`src/rtl/ir_byte_demux.sv`:
```
// ir_byte_demux: steers bus bytes alternately into the high and low halves
// of an instruction register and offers the finished instruction to the
// controller through a valid/ready handshake.
module ir_byte_demux #(
   parameter int WIDTH   = 8,
   parameter int OP_BITS = 3
) (
   input  logic                       clk,
   input  logic                       rst_n,
   input  logic                       flush,
   input  logic [WIDTH-1:0]           din,
   input  logic                       din_valid,
   output logic                       din_ready,
   output logic                       byte_sel,
   output logic [2*WIDTH-1:0]         instr,
   output logic [OP_BITS-1:0]         opcode,
   output logic [2*WIDTH-OP_BITS-1:0] ir_addr,
   output logic                       instr_valid,
   input  logic                       instr_ready
);

   localparam int IW = 2 * WIDTH;

   typedef enum logic [1:0] {
      S_HI   = 2'd0,
      S_LO   = 2'd1,
      S_FULL = 2'd2
   } state_t;

   state_t          state_q, state_d;
   logic [IW-1:0]   instr_q, instr_d;
   logic            valid_q, valid_d;
   logic            din_ready_s;
   logic            byte_sel_s;
   logic            accept_s;

   // State, instruction and valid registers; reset drops any partial byte.
   always_ff @(posedge clk or negedge rst_n) begin
      if (!rst_n) begin
         state_q <= S_HI;
         instr_q <= {IW{1'b0}};
         valid_q <= 1'b0;
      end else begin
         state_q <= state_d;
         instr_q <= instr_d;
         valid_q <= valid_d;
      end
   end

   assign accept_s = din_valid & din_ready_s;

   // Next-state and datapath update; flush overrides every other input.
   always_comb begin
      state_d = state_q;
      instr_d = instr_q;
      valid_d = valid_q;
      if (flush) begin
         state_d = S_HI;
         instr_d = {IW{1'b0}};
         valid_d = 1'b0;
      end else begin
         case (state_q)
            S_HI: begin
               if (accept_s) begin
                  instr_d[IW-1 -: WIDTH] = din;
                  state_d                = S_LO;
               end else begin
                  state_d = S_HI;
               end
            end
            S_LO: begin
               if (accept_s) begin
                  instr_d[WIDTH-1:0] = din;
                  valid_d            = 1'b1;
                  state_d            = S_FULL;
               end else begin
                  state_d = S_LO;
               end
            end
            S_FULL: begin
               if (instr_ready) begin
                  valid_d = 1'b0;
                  if (accept_s) begin
                     // Next instruction's high byte lands in the release cycle.
                     instr_d[IW-1 -: WIDTH] = din;
                     state_d                = S_LO;
                  end else begin
                     state_d = S_HI;
                  end
               end else begin
                  state_d = S_FULL;
               end
            end
            default: begin
               state_d = S_HI;
               valid_d = 1'b0;
            end
         endcase
      end
   end

   // Handshake outputs decoded from state; din_ready never looks at din_valid.
   always_comb begin
      din_ready_s = 1'b1;
      byte_sel_s  = 1'b0;
      case (state_q)
         S_HI: begin
            din_ready_s = 1'b1;
            byte_sel_s  = 1'b0;
         end
         S_LO: begin
            din_ready_s = 1'b1;
            byte_sel_s  = 1'b1;
         end
         S_FULL: begin
            din_ready_s = instr_ready;
            byte_sel_s  = 1'b0;
         end
         default: begin
            din_ready_s = 1'b0;
            byte_sel_s  = 1'b0;
         end
      endcase
   end

   assign din_ready   = din_ready_s;
   assign byte_sel    = byte_sel_s;
   assign instr       = instr_q;
   assign instr_valid = valid_q;
   assign opcode      = instr_q[IW-1 -: OP_BITS];
   assign ir_addr     = instr_q[IW-OP_BITS-1:0];

endmodule

```
`config.mk`:
```
export PLATFORM = ihp-sg13g2
export DESIGN_NAME = ir_byte_demux
export DESIGN_NICKNAME = d
export VERILOG_FILES = /design/src/rtl/ir_byte_demux.sv
export SDC_FILE = /design/constraint.sdc
export NUM_CORES = 1
export LEC_CHECK = 0
export CAP_MARGIN = 10
export CELL_PAD_IN_SITES_DETAIL_PLACEMENT = 1
export CELL_PAD_IN_SITES_GLOBAL_PLACEMENT = 2
export CORE_MARGIN = 25
export CORE_UTILIZATION = 37
export DETAILED_ROUTE_END_ITERATION = 16
export DONT_BUFFER_PORTS = 1
export GPL_TIMING_DRIVEN = 0
export PLACE_DENSITY_LB_ADDON = 0.1
export SLEW_MARGIN = 20
export SYNTH_ARGS = -nofsm -noshare
export SYNTH_HDL_FRONTEND = slang
export SYNTH_SLANG_ARGS = --single-unit
```
`constraint.sdc`:
```
create_clock -name clk -period 1 [get_ports clk]
set_clock_uncertainty 0.05 [all_clocks]
set_input_delay 0 -clock clk [delete_from_list [all_inputs] [get_ports clk]]
set_output_delay 0 -clock clk [all_outputs]
set_load 0.01 [all_outputs]
```
After elaboration in Yosys (flattened, before gate mapping)
Index checks and enable logic that the tools add are counted.
Widths: inputs -> output; s select.
{"block": "word_totals", "in_bits": 13, "register_bits": 19}
{"block": "classes", "reduce_logical": 8, "n_bitwise": 1, "n_eq_ne": 5, "muxes": 17}
{"cell": "$mux 8", "count": 4}
{"cell": "$mux 16", "count": 1}
{"cell": "$pmux 8 s2", "count": 1}
{"cell": "$mux 2", "count": 3}
{"cell": "$ne 3x3->1 const B", "count": 2}
{"cell": "$pmux 2 s3", "count": 1}
{"cell": "$mux 1", "count": 5}
{"cell": "$reduce_and 2->1", "count": 2}
{"cell": "$reduce_bool 2->1", "count": 2}
{"cell": "$pmux 1 s3", "count": 1}
{"cell": "$reduce_and 3->1", "count": 1}
{"cell": "$reduce_bool 3->1", "count": 1}
{"cell": "$eq 2x1->1 const B", "count": 1}
{"cell": "$eq 2x2->1 const B", "count": 1}
{"cell": "$logic_not 2->1", "count": 1}
{"cell": "$ne 2x2->1 const B", "count": 1}
{"cell": "$pmux 1 s2", "count": 1}
{"cell": "$reduce_or 2->1", "count": 1}
{"cell": "$and 1x1->1", "count": 1}

Longest topological paths before layout
Gate-level depths: netlist of run 1.
{"block": "depth", "depth_word": 8, "ltp_mapped": 4, "depth_no_buf": 3}

Least setup slack after synthesis of run 1
No wires, ideal clock.
{"block": "synth_path", "kind": "register to register", "from": "register state_q[0]", "to": "register instr_q[0] (netlist: instr[0])", "slack_ps": 230, "arrival_ps": 596, "path_buffers": 1, "required_ps": 826, "stages_incl_launch_ff": 5, "cell_sequence": "dfrbpq_1 nor2b_1 buf_2 nand3_1 a21oi_1"}
{"block": "synth_via", "elab_chain_cells": 6, "word_cells_on_any_way": 9, "cone_classes": "eq/ne: 2; mux: 1; bitwise: 1; reduce/logical: 5"}
{"item": "start: declaration", "line": "30", "source": "state_t state_q, state_d;"}
{"item": "start signal: assignment", "line": "44", "source": "state_q <= state_d;"}
{"item": "$eq 2x1->1 or $logic_not 2->1 (tied branches)", "line": "62, 106"}
{"item": "$reduce_or 2->1 (no source line)"}
{"item": "$pmux 1 s2", "line": "106", "source": "case (state_q)"}
{"item": "$and 1x1->1", "line": "50", "source": "assign accept_s = din_valid & din_ready_s;"}
{"item": "$reduce_bool 2->1 (no source line)"}
{"item": "$reduce_and 2->1 (no source line) *"}
{"item": "end signal: assignment", "line": "41", "source": "instr_q <= {IW{1'b0}};"}
{"item": "end signal: assignment", "line": "45", "source": "instr_q <= instr_d;"}
{"item": "end: declaration", "line": "31", "source": "logic [IW-1:0] instr_q, instr_d;"}
Every way passes the cells marked *; elsewhere a longest branch is shown, timed or not.
A chain may end at the register's enable or synchronous reset.

Worst setup path in the final report of run 1
{"block": "layout_path", "from": "register state_q[0]", "to": "register instr_q[15] (netlist: instr[15])"}
{"block": "layout_via", "elab_chain_cells": 8, "word_cells_on_any_way": 13, "cone_classes": "eq/ne: 3; mux: 5; bitwise: 1; reduce/logical: 4"}
{"item": "$eq 2x1->1 or $logic_not 2->1 (tied branches)", "line": "106, 62"}
{"item": "$reduce_or 2->1 (no source line)"}
{"item": "$pmux 1 s2", "line": "106"}
{"item": "$and 1x1->1", "line": "50"}
{"item": "$mux 8 (2 in a row)"}
{"item": "$pmux 8 s2", "line": "62", "source": "case (state_q)"}
{"item": "$mux 16", "line": "57", "source": "if (flush) begin"}
Several ways; a longest one is shown, not always the timed one. The select of a mux whose other input is x is not followed.

==> results of run 1 <==
[repair_timing]
action | CTS | global route
setup endpoints to repair | 14 | 15
setup buffers | 0 | 1
pin swaps | 0 | 1
hold buffers | 12 | 0
endpoints found under the hold margin | 37 | 0
gates resized for setup | 3 | 6
[cell type report]
cell class | count | area (µm²)
Buffer | 23 | 189
Clock buffer | 5 | 45.4
Clock inverter | 1 | 5.44
Fill cell | 297 | 2280
Inverter | 1 | 5.44
Multi-Input combinational cell | 61 | 622
Sequential cell | 19 | 934
Timing Repair Buffer | 23 | 303
[worst max-delay path, cell delays in order, from the launching register on]
cell,delay [ns]
dfrbpq_2,0.23
buf_1,0.08
nand3b_1,0.07
buf_4,0.10
buf_4,0.13
mux2_1,0.17
[through the flow]
stage / power [mW] / hold WS, ns
floorplan: 1.22 / 0.0470
global placement: 1.26 / 0.0607
detailed placement: 1.27 / 0.0588
CTS: 1.58 / 0.0332
global route: 1.63 / 0.0252
finish: 1.57 / 0.0402
[cell usage after synthesis]
library cell,instances
nand3b_1,3
buf_4,2
buf_1,17
nand3_1,8
dfrbpq_1,19
mux2_1,8
or2_1,1
a21oi_1,11
buf_2,4
nand2_1,8
inv_1,1
nand2b_1,2
nor2b_1,18
o21ai_1,2
[power by group]
group          internal [mW]  total, mW  switching, mW
registers               1.07       1.10         0.0307
clock network          0.103      0.271          0.169
logic                  0.108      0.195         0.0869
[kinds of logic (layout without fill, tap and decap cells)]
logic type / count (synthesis) / after routing
AND/OR/NAND/NOR: 40 / 40
buffers and inverters: 24 / 53
flip-flops: 19 / 19
AO/OA/AOI/OAI: 13 / 13
multiplexers: 8 / 8
[how the worst max path moves through the flow]
stage                endpoint       start  slack, ns  cells past startpoint
finish              instr[15]  state_q[0]       0.05                      5
global route        instr[14]  state_q[0]      0.003                      5
CTS                 instr[15]  state_q[1]      0.001                      5
detailed placement   instr[4]       flush      -0.15                      7
global placement     instr[7]  state_q[0]       0.12                      4
floorplan            instr[0]  state_q[0]       0.23                      4
[metal layers]
metal	routed length, µm	track usage
Metal3	1940	0.0678
Metal2	2570	0.119
Metal5	0	0
Metal4	0	0
[registers in the layout, summed over array words and instances, names as in the netlist]
name         count
state_q          2
instr_valid      1
instr           16
==> metrics.yaml, run 1 <==
period_share: 0.953
cp.arrival_ns: 0.98
hp-start: "din_valid"
end_kind: "register"
nWellTaps: 0
rsz0062_at_grt: "false"
dp_cells: 111
area_growth_syn_to_layout_pct: 20.5
final_cell_mix: "24 x buf_1, 18 x nor2b_1, 17 x dfrbpq_1, 12 x dlygate4sd3_1"
final_layout_size_suffix_gt1_frac: 0.128
via_count: 740
grt_usage: 0.0452
clk_latency_ns: 0.20
die_h_um: 119
cp-start-kind: "register"
critPathMaxFanout: 8
numCtsBuffers: 5
layout_min_cycle_time_ns: 0.953
final_area_um2: 2100
path_class: "reg2reg"
antenna_found_initial: 0
avgRoutedWirePerCell_um: 33.9
place.gp.congestion: 0.535
routed_wl_um: 4510
max-cap-violations: 0
yosysWarnings: 1
synth_top_area_share: 0.533
initial_utilization: 0.399
synth_nets: 117
synthXorXnorAreaFrac: 0
cts_max_path_buffers: 2
via_per_inst: 5.56
worst-slew-pin-transition_ns: 0.236
synth_mux_area_frac: 0.0831
final.setup.tns_ns: 0
synth_area_leaders: "dfrbpq_1 53%, nor2b_1 9.3%, mux2_1 8.3%"
cts-root-buf: "buf_2"
hp-class: "in2reg"
core_um2: 4380
grt_max_degree: 20
synthCells: 104
ios: 48
die_area_um2: 14100
drtIter0Drc: 33
fp.dieW_um: 119
pre_cts_ws_ns: -0.149
diodes: 0
holdPathStages: 3
hpwl_um: 3530
ys_ff_latch: 19
fin_nets: 147
grt_overflow: 0
r2r_slack_ns: 0.05
reg2reg_to: "instr[15]"
yosysUniqueCellTypes: 14
firstDrtPassIters: 3
worstHoldEndpoint: "instr[8]"
status: "finished clean"
clk_pin_slew_worst_paths_ns: 0.06
syn_avg_cell_area_um2: 16.8
fmax_ghz: 1.05
drc: 0
grt_pass1_vias: 831
p_leak_nw: 143
yosysSeqAreaShare: 0.533
num_rows: 17
synth_comb_area_leader: "simple AND/OR/NAND/NOR gates"
utilization: 0.481
cts_tree: "built"
clock-sinks: 19
drtAntennaViolNets: 0
io_buffers: 0
r2r_cells: 5
power_density_nw_per_um2: 746
synth-simple-area-share: 0.206
synth-compound-area-share: 0.0675
finalSetupViolCount: 0
grt_pass1_wl_um: 6490
relSlewSlack: 0.906
drv_fanout: 0
final_common_cell: "buf_1"
r2r-start: "state_q[0]"
final_hold_viol_count: 0
synth_area_um2: 1750
maxSlewViolCount: 0
cp.required_ns: 1.03
finalWorstSetupSlack_ns: 0.0472
stdcell_count: 133
yosysTopAreaCell: "dfrbpq_1"
irDropWorstVdd_v: 0.00356
h-tree-depth: 2
postPlaceCellArea_um2: 1800
Power figures use the tool's default switching activity.
==> run 2, diff against run 1 <==
==> constraint.sdc (replaced) <==
create_clock -name clk -period 0.95 [get_ports clk]
set_clock_uncertainty 0.05 [all_clocks]
set_input_delay 0 -clock clk [delete_from_list [all_inputs] [get_ports clk]]
set_output_delay 0 -clock clk [all_outputs]
set_load 0.01 [all_outputs]
==> metrics.yaml, run 2 (synthesis results as in run 1) <==
fin_nets: 148  # was 147
final_layout_size_suffix_gt1_frac: 0.127  # was 0.128
n_fill_cell: 293  # was 297
grt_usage: 0.0453  # was 0.0452
power_density_nw_per_um2: 782  # was 746 nW/µm²
grt_max_degree: 20  # unchanged
period_share: 0.962  # was 0.953
drv_fanout: 0  # unchanged
reg2reg_to: "instr[0]"  # was instr[15]
maxSlewViolCount: 0  # unchanged
final_hold_viol_count: 0  # unchanged
r2r-start: "state_q[0]"  # unchanged
cts-root-buf: "buf_2"  # unchanged
h-tree-depth: 2  # unchanged
nWellTaps: 0  # unchanged
path_class: "reg2reg"  # unchanged
max-cap-violations: 0  # unchanged
layout_min_cycle_time_ns: 0.913  # was 0.953 ns
initial_utilization: 0.399  # unchanged
cts_max_path_buffers: 2  # unchanged
r2r_slack_ns: 0.04  # was 0.05 ns
numCtsBuffers: 5  # unchanged
via_per_inst: 5.53  # was 5.56
clk_pin_slew_worst_paths_ns: 0.07  # was 0.06 ns
drc: 0  # unchanged
fp.dieW_um: 119  # unchanged
clock-sinks: 19  # unchanged
final_cell_mix: "25 x buf_1, 18 x nor2b_1, 17 x dfrbpq_1, 12 x dlygate4sd3_1, 11 x a21oi_1"  # was 24 x buf_1, 18 x nor2b_1, 17 x dfrbpq_1, 12 x dlygate4sd3_1
io_buffers: 0  # unchanged
end_kind: "register"  # unchanged
drtAntennaViolNets: 0  # unchanged
hp-class: "in2reg"  # unchanged
cp.arrival_ns: 0.93  # was 0.98 ns
avgRoutedWirePerCell_um: 34.0  # was 33.9 µm
core_um2: 4380  # unchanged
worst-slew-pin-transition_ns: 0.235  # was 0.236 ns
relSlewSlack: 0.906  # about the same
final_area_um2: 2130  # was 2100 µm²
die_h_um: 119  # unchanged
clk_latency_ns: 0.20  # about the same
holdPathStages: 3  # unchanged
irDropWorstVdd_v: 0.00401  # was 0.00356 V
total_power_mw: 1.66  # was 1.57 mW
ios: 48  # unchanged
status: "finished clean"  # unchanged
die_area_um2: 14100  # unchanged
r2r_cells: 5  # unchanged
fmax_ghz: 1.09  # was 1.05 GHz
grt_overflow: 0  # unchanged
cp.required_ns: 0.97  # was 1.03 ns
worstHoldEndpoint: "instr[8]"  # unchanged
num_rows: 17  # unchanged
routed_wl_um: 4550  # was 4510 µm
final.setup.tns_ns: 0  # unchanged
cts_tree: "built"  # unchanged
via_count: 741  # was 740
largest_reg_flops: 16  # unchanged
place.gp.congestion: 0.535  # unchanged
area_growth_syn_to_layout_pct: 21.7  # was 20.5%
drtIter0Drc: 39  # was 33
antenna_found_initial: 0  # unchanged
firstDrtPassIters: 3  # unchanged
diodes: 0  # unchanged
final_common_cell: "buf_1"  # unchanged
seqCellArea_um2: 934  # unchanged
critPathMaxFanout: 7  # was 8
multi_input_area_um2: 622  # unchanged
postPlaceCellArea_um2: 1800  # unchanged
cp-start-kind: "register"  # unchanged
hp-start: "din_valid"  # unchanged
p_leak_nw: 143  # about the same
hpwl_um: 3530  # unchanged
finalSetupViolCount: 0  # unchanged
grt_pass1_wl_um: 6520  # was 6490 µm
grt_pass1_vias: 829  # was 831
run 2: worst max-delay path by stage:
stage               start        to  slack [ns]  cells after the start
3_5_place_dp        flush  instr[4]       -0.20                      7
2_1_floorplan  state_q[0]  instr[0]        0.18                      4
3_3_place_gp   state_q[0]  instr[7]        0.07                      4
6_report       state_q[0]  instr[0]        0.04                      5
5_1_grt        state_q[0]  instr[7]       -0.02                      5
4_1_cts        state_q[0]  instr[5]       0.007                      5
run 2: area by class of cell:
| class | instances | share of cell area |
|---|---|---|
| Buffer | 23 | 0.0887 |
| Clock buffer | 5 | 0.0213 |
| Clock inverter | 1 | 0.00256 |
| Inverter | 1 | 0.00256 |
| Multi-Input combinational cell | 61 | 0.293 |
| Sequential cell | 19 | 0.439 |
| Timing Repair Buffer | 24 | 0.153 |
run 2: power breakdown:
group | internal, mW | total, mW | switching (mW)
clock | 0.108 | 0.288 | 0.180
sequential | 1.13 | 1.16 | 0.0322
combinational | 0.119 | 0.212 | 0.0929
total | 1.36 | 1.66 | 0.305
run 2: per-layer routing:
metal	global-route usage	up-vias	routed length (µm)
Metal1	-	402	-
Metal2	0.119	339	2570
Metal3	0.0678	0	1980
Metal4	0	0	0
Metal5	0	-	0
run 2: repair_timing:
item                                    4_1_cts  5_1_grt
endpoints found under the setup margin       17       16
setup buffers                                 0        2
endpoints found under the hold margin        37        0
gates resized for setup                       7        4
cloned                                        0        0
pin swaps                                     0        2
hold buffers                                 12        0
run 2: critical path, cell delays in order, from the launching register on:
cell,delay [ns]
dfrbpq_2,0.23
nor2b_1,0.12
buf_2,0.10
buf_1,0.10
nand3_1,0.09
a21oi_1,0.08
run 2: per-stage QoR:
| stage | cells | utilization | setup slack (ns) | hold slack (ns) |
|---|---|---|---|---|
| floorplan | 104 | - | 0.180 | 0.0470 |
| global placement | 104 | 0.399 | 0.0673 | 0.0607 |
| detailed placement | 111 | 0.411 | -0.199 | 0.0588 |
| CTS | 129 | 0.471 | 0.00654 | 0.0346 |
| global route | 134 | 0.486 | -0.0212 | 0.0308 |
| finish | 134 | 0.486 | 0.0365 | 0.0467 |
==> run 3, diff against run 2 <==
--- a/config.mk
+++ b/config.mk
@@ -5,11 +5,12 @@
 export SDC_FILE = /design/constraint.sdc
 export NUM_CORES = 1
 export LEC_CHECK = 0
+export ABC_AREA = 1
 export CAP_MARGIN = 10
 export CELL_PAD_IN_SITES_DETAIL_PLACEMENT = 1
 export CELL_PAD_IN_SITES_GLOBAL_PLACEMENT = 2
 export CORE_MARGIN = 25
-export CORE_UTILIZATION = 37
+export CORE_UTILIZATION = 35
 export DETAILED_ROUTE_END_ITERATION = 16
 export DONT_BUFFER_PORTS = 1
 export GPL_TIMING_DRIVEN = 0
==> metrics.yaml, run 3 <==
synth_area_leaders: "dfrbpq_1 54%, nand3_1 14%, nand2_1 11%"  # was dfrbpq_1 53%, nor2b_1 9.3%, mux2_1 8.3%
path_class: "in2reg"  # was reg2reg
worst-slew-pin-transition_ns: 0.262  # was 0.235 ns
cp-start-kind: "input pin"  # was register
synth_top_area_share: 0.538  # was 0.533
period_share: 0.941  # was 0.962
core_um2: 4740  # was 4380 µm²
critPathMaxFanout: 3  # was 7
dp_cells: 123  # was 111
layout_min_cycle_time_ns: 0.894  # was 0.913 ns
fp.dieW_um: 120  # was 119 µm
drtAntennaViolNets: 0  # unchanged
largest_reg_flops: 16  # unchanged
area_growth_syn_to_layout_pct: 27.0  # was 21.7%
cts-root-buf: "buf_4"  # was buf_2
grt_pass1_wl_um: 6930  # was 6520 µm
yosysTopAreaCell: "dfrbpq_1"  # unchanged
status: "finished clean"  # unchanged
cp.arrival_ns: 0.91  # was 0.93 ns
drc: 0  # unchanged
cp.required_ns: 0.97  # about the same
power_density_nw_per_um2: 817  # was 782 nW/µm²
initial_utilization: 0.366  # was 0.399
antenna_found_initial: 0  # unchanged
avgRoutedWirePerCell_um: 32.1  # was 34.0 µm
routed_wl_um: 4850  # was 4550 µm
clk_pin_slew_worst_paths_ns: 0.04  # was 0.07 ns
synthCells: 116  # was 104
grt_max_degree: 20  # unchanged
synth_area_um2: 1730  # was 1750 µm²
fmax_ghz: 1.12  # was 1.09 GHz
syn_avg_cell_area_um2: 14.9  # was 16.8 µm²
ys_ff_latch: 19  # unchanged
ios: 48  # unchanged
grt_overflow: 0  # unchanged
synth_nets: 129  # was 117
yosysUniqueCellTypes: 16  # was 14
drv_fanout: 0  # unchanged
via_count: 863  # was 741
metal3_length_um: 2050  # was 1980 µm
rsz0062_at_grt: "false"
ys.flop_type: "dfrbpq_1"  # unchanged
final_hold_viol_count: 0  # unchanged
firstDrtPassIters: 4  # was 3
final_layout_size_suffix_gt1_frac: 0.146  # was 0.127
drtIter0Drc: 69  # was 39
final_area_um2: 2200  # was 2130 µm²
via_per_inst: 5.72  # was 5.53
wl_metal2_um: 2790  # was 2570 µm
end_kind: "register"  # unchanged
stdcell_count: 151  # was 134
finalSetupViolCount: 0  # unchanged
hp-class: "in2reg"  # unchanged
hpwl_um: 3650  # was 3530 µm
clk_latency_ns: 0.19  # was 0.20 ns
postPlaceCellArea_um2: 1780  # was 1800 µm²
utilization: 0.464  # was 0.486
dr_wl_metal4_um: 14  # was 0 µm
final_cell_mix: "27 x nand2_1, 27 x buf_1, 26 x nand3_1, 17 x dfrbpq_1, 13 x dlygate4sd3_1"  # was 25 x buf_1, 18 x nor2b_1, 17 x dfrbpq_1, 12 x dlygate4sd3_1, 11 x a21oi_1
place.gp.congestion: 0.538  # was 0.535
clock-sinks: 19  # unchanged
yosysSeqAreaShare: 0.538  # was 0.533
cts_max_path_buffers: 2  # unchanged
fin_nets: 165  # was 148
diodes: 0  # unchanged
h-tree-depth: 2  # unchanged
die_area_um2: 14500  # was 14100 µm²
final.setup.tns_ns: 0  # unchanged
nWellTaps: 0  # unchanged
yosysWarnings: 1  # unchanged
maxSlewViolCount: 0  # unchanged
num_rows: 18  # was 17
irDropWorstVdd_v: 0.00595  # was 0.00401 V
yosysMostFrequentCell: "nand2_1"  # was dfrbpq_1
p_leak_nw: 157  # was 143 nW
grt_usage: 0.0464  # was 0.0453
numCtsBuffers: 5  # unchanged
io_buffers: 0  # unchanged
timing.hold.ws_ns: 0.0121  # was 0.0467 ns
max-cap-violations: 0  # unchanged
synth.top_cells.by_count: "27 x nand2_1, 26 x nand3_1, 19 x dfrbpq_1"  # was 19 x dfrbpq_1, 18 x nor2b_1, 17 x buf_1
relSlewSlack: 0.895  # was 0.906
die_h_um: 120  # was 119 µm
grt_pass1_vias: 910  # was 829
cts_tree: "built"  # unchanged
run 3: cell types whose count changed in the layout (fill, tap and decap cells not counted), moves of 6 or more:
cell,previous run,this run
a21oi_1,11,3
nand3_1,8,26
nor2b_1,18,8
nand2_1,8,27
mux2_1,8,0
buf_2,10,2
buf_4,3,9
run 3: per-layer routing:
metal | vias to the layer above | track usage | part of all wire
Metal5 | - | 0 | 0
Metal4 | 0 | 0 | 0.0029
Metal3 | 10 | 0.0704 | 0.42
Metal2 | 403 | 0.121 | 0.58
Metal1 | 450 | - | -
run 3: path summary, 6_finish.rpt:
kind	slack, ns	endpoint	cells after the start	start
min in group asynchronous	0.41	state_q[1]	2	rst_n
worst min register to register	0.28	instr_valid	2	instr_valid
worst max-delay path	0.06	instr[8]	5	flush
worst max register to register	0.06	instr[5]	8	state_q[1]
worst min-delay path	0.01	instr_valid	4	flush
max in group asynchronous	0.11	instr_valid	3	rst_n
run 3: kinds of logic (layout without fill, tap and decap cells):
| family | after synthesis | after routing | share of synthesized area |
|---|---|---|---|
| DFF | 19 | 19 | 0.538 |
| and+or+nand+nor | 67 | 67 | 0.328 |
| buffers and inverters | 25 | 60 | 0.108 |
| AOI/OAI and AO/OA | 5 | 5 | 0.0262 |
run 3: stage by stage:
stage	worst slack [ns]	total power, mW
detailed placement	-0.167	1.36
finish	0.0565	1.80
CTS	0.0122	1.80
global placement	0.0132	1.35
global route	0.00137	1.87
floorplan	0.192	1.30
run 3: critical path, stage by stage:
cell and delay [ns]:
dlygate4sd3_1 0.36, nor2b_1 0.05, dlygate4sd3_1 0.39, nand3_1 0.08, nand2_1 0.05
run 3: area by class of cell:
cell class                      instances  area, µm²
Clock buffer                            5       72.6
Sequential cell                        19        934
Inverter                                6       41.7
Buffer                                 19        147
Timing Repair Buffer                   29        385
Clock inverter                          1       5.44
Fill cell                             341       2540
Multi-Input combinational cell         72        613
run 3: repair_timing:
item | CTS | global route
resized for setup | 9 | 5
endpoints found under the hold margin | 37 | 0
setup buffers | 2 | 4
hold buffers | 13 | 0
pin swaps | 1 | 0
setup endpoints to repair | 16 | 16
run 3: report_power, final:
group / internal [mW] / switching (mW) / total [mW]
Combinational: 0.102 / 0.111 / 0.213
Clock: 0.197 / 0.189 / 0.385
Sequential: 1.15 / 0.0457 / 1.20
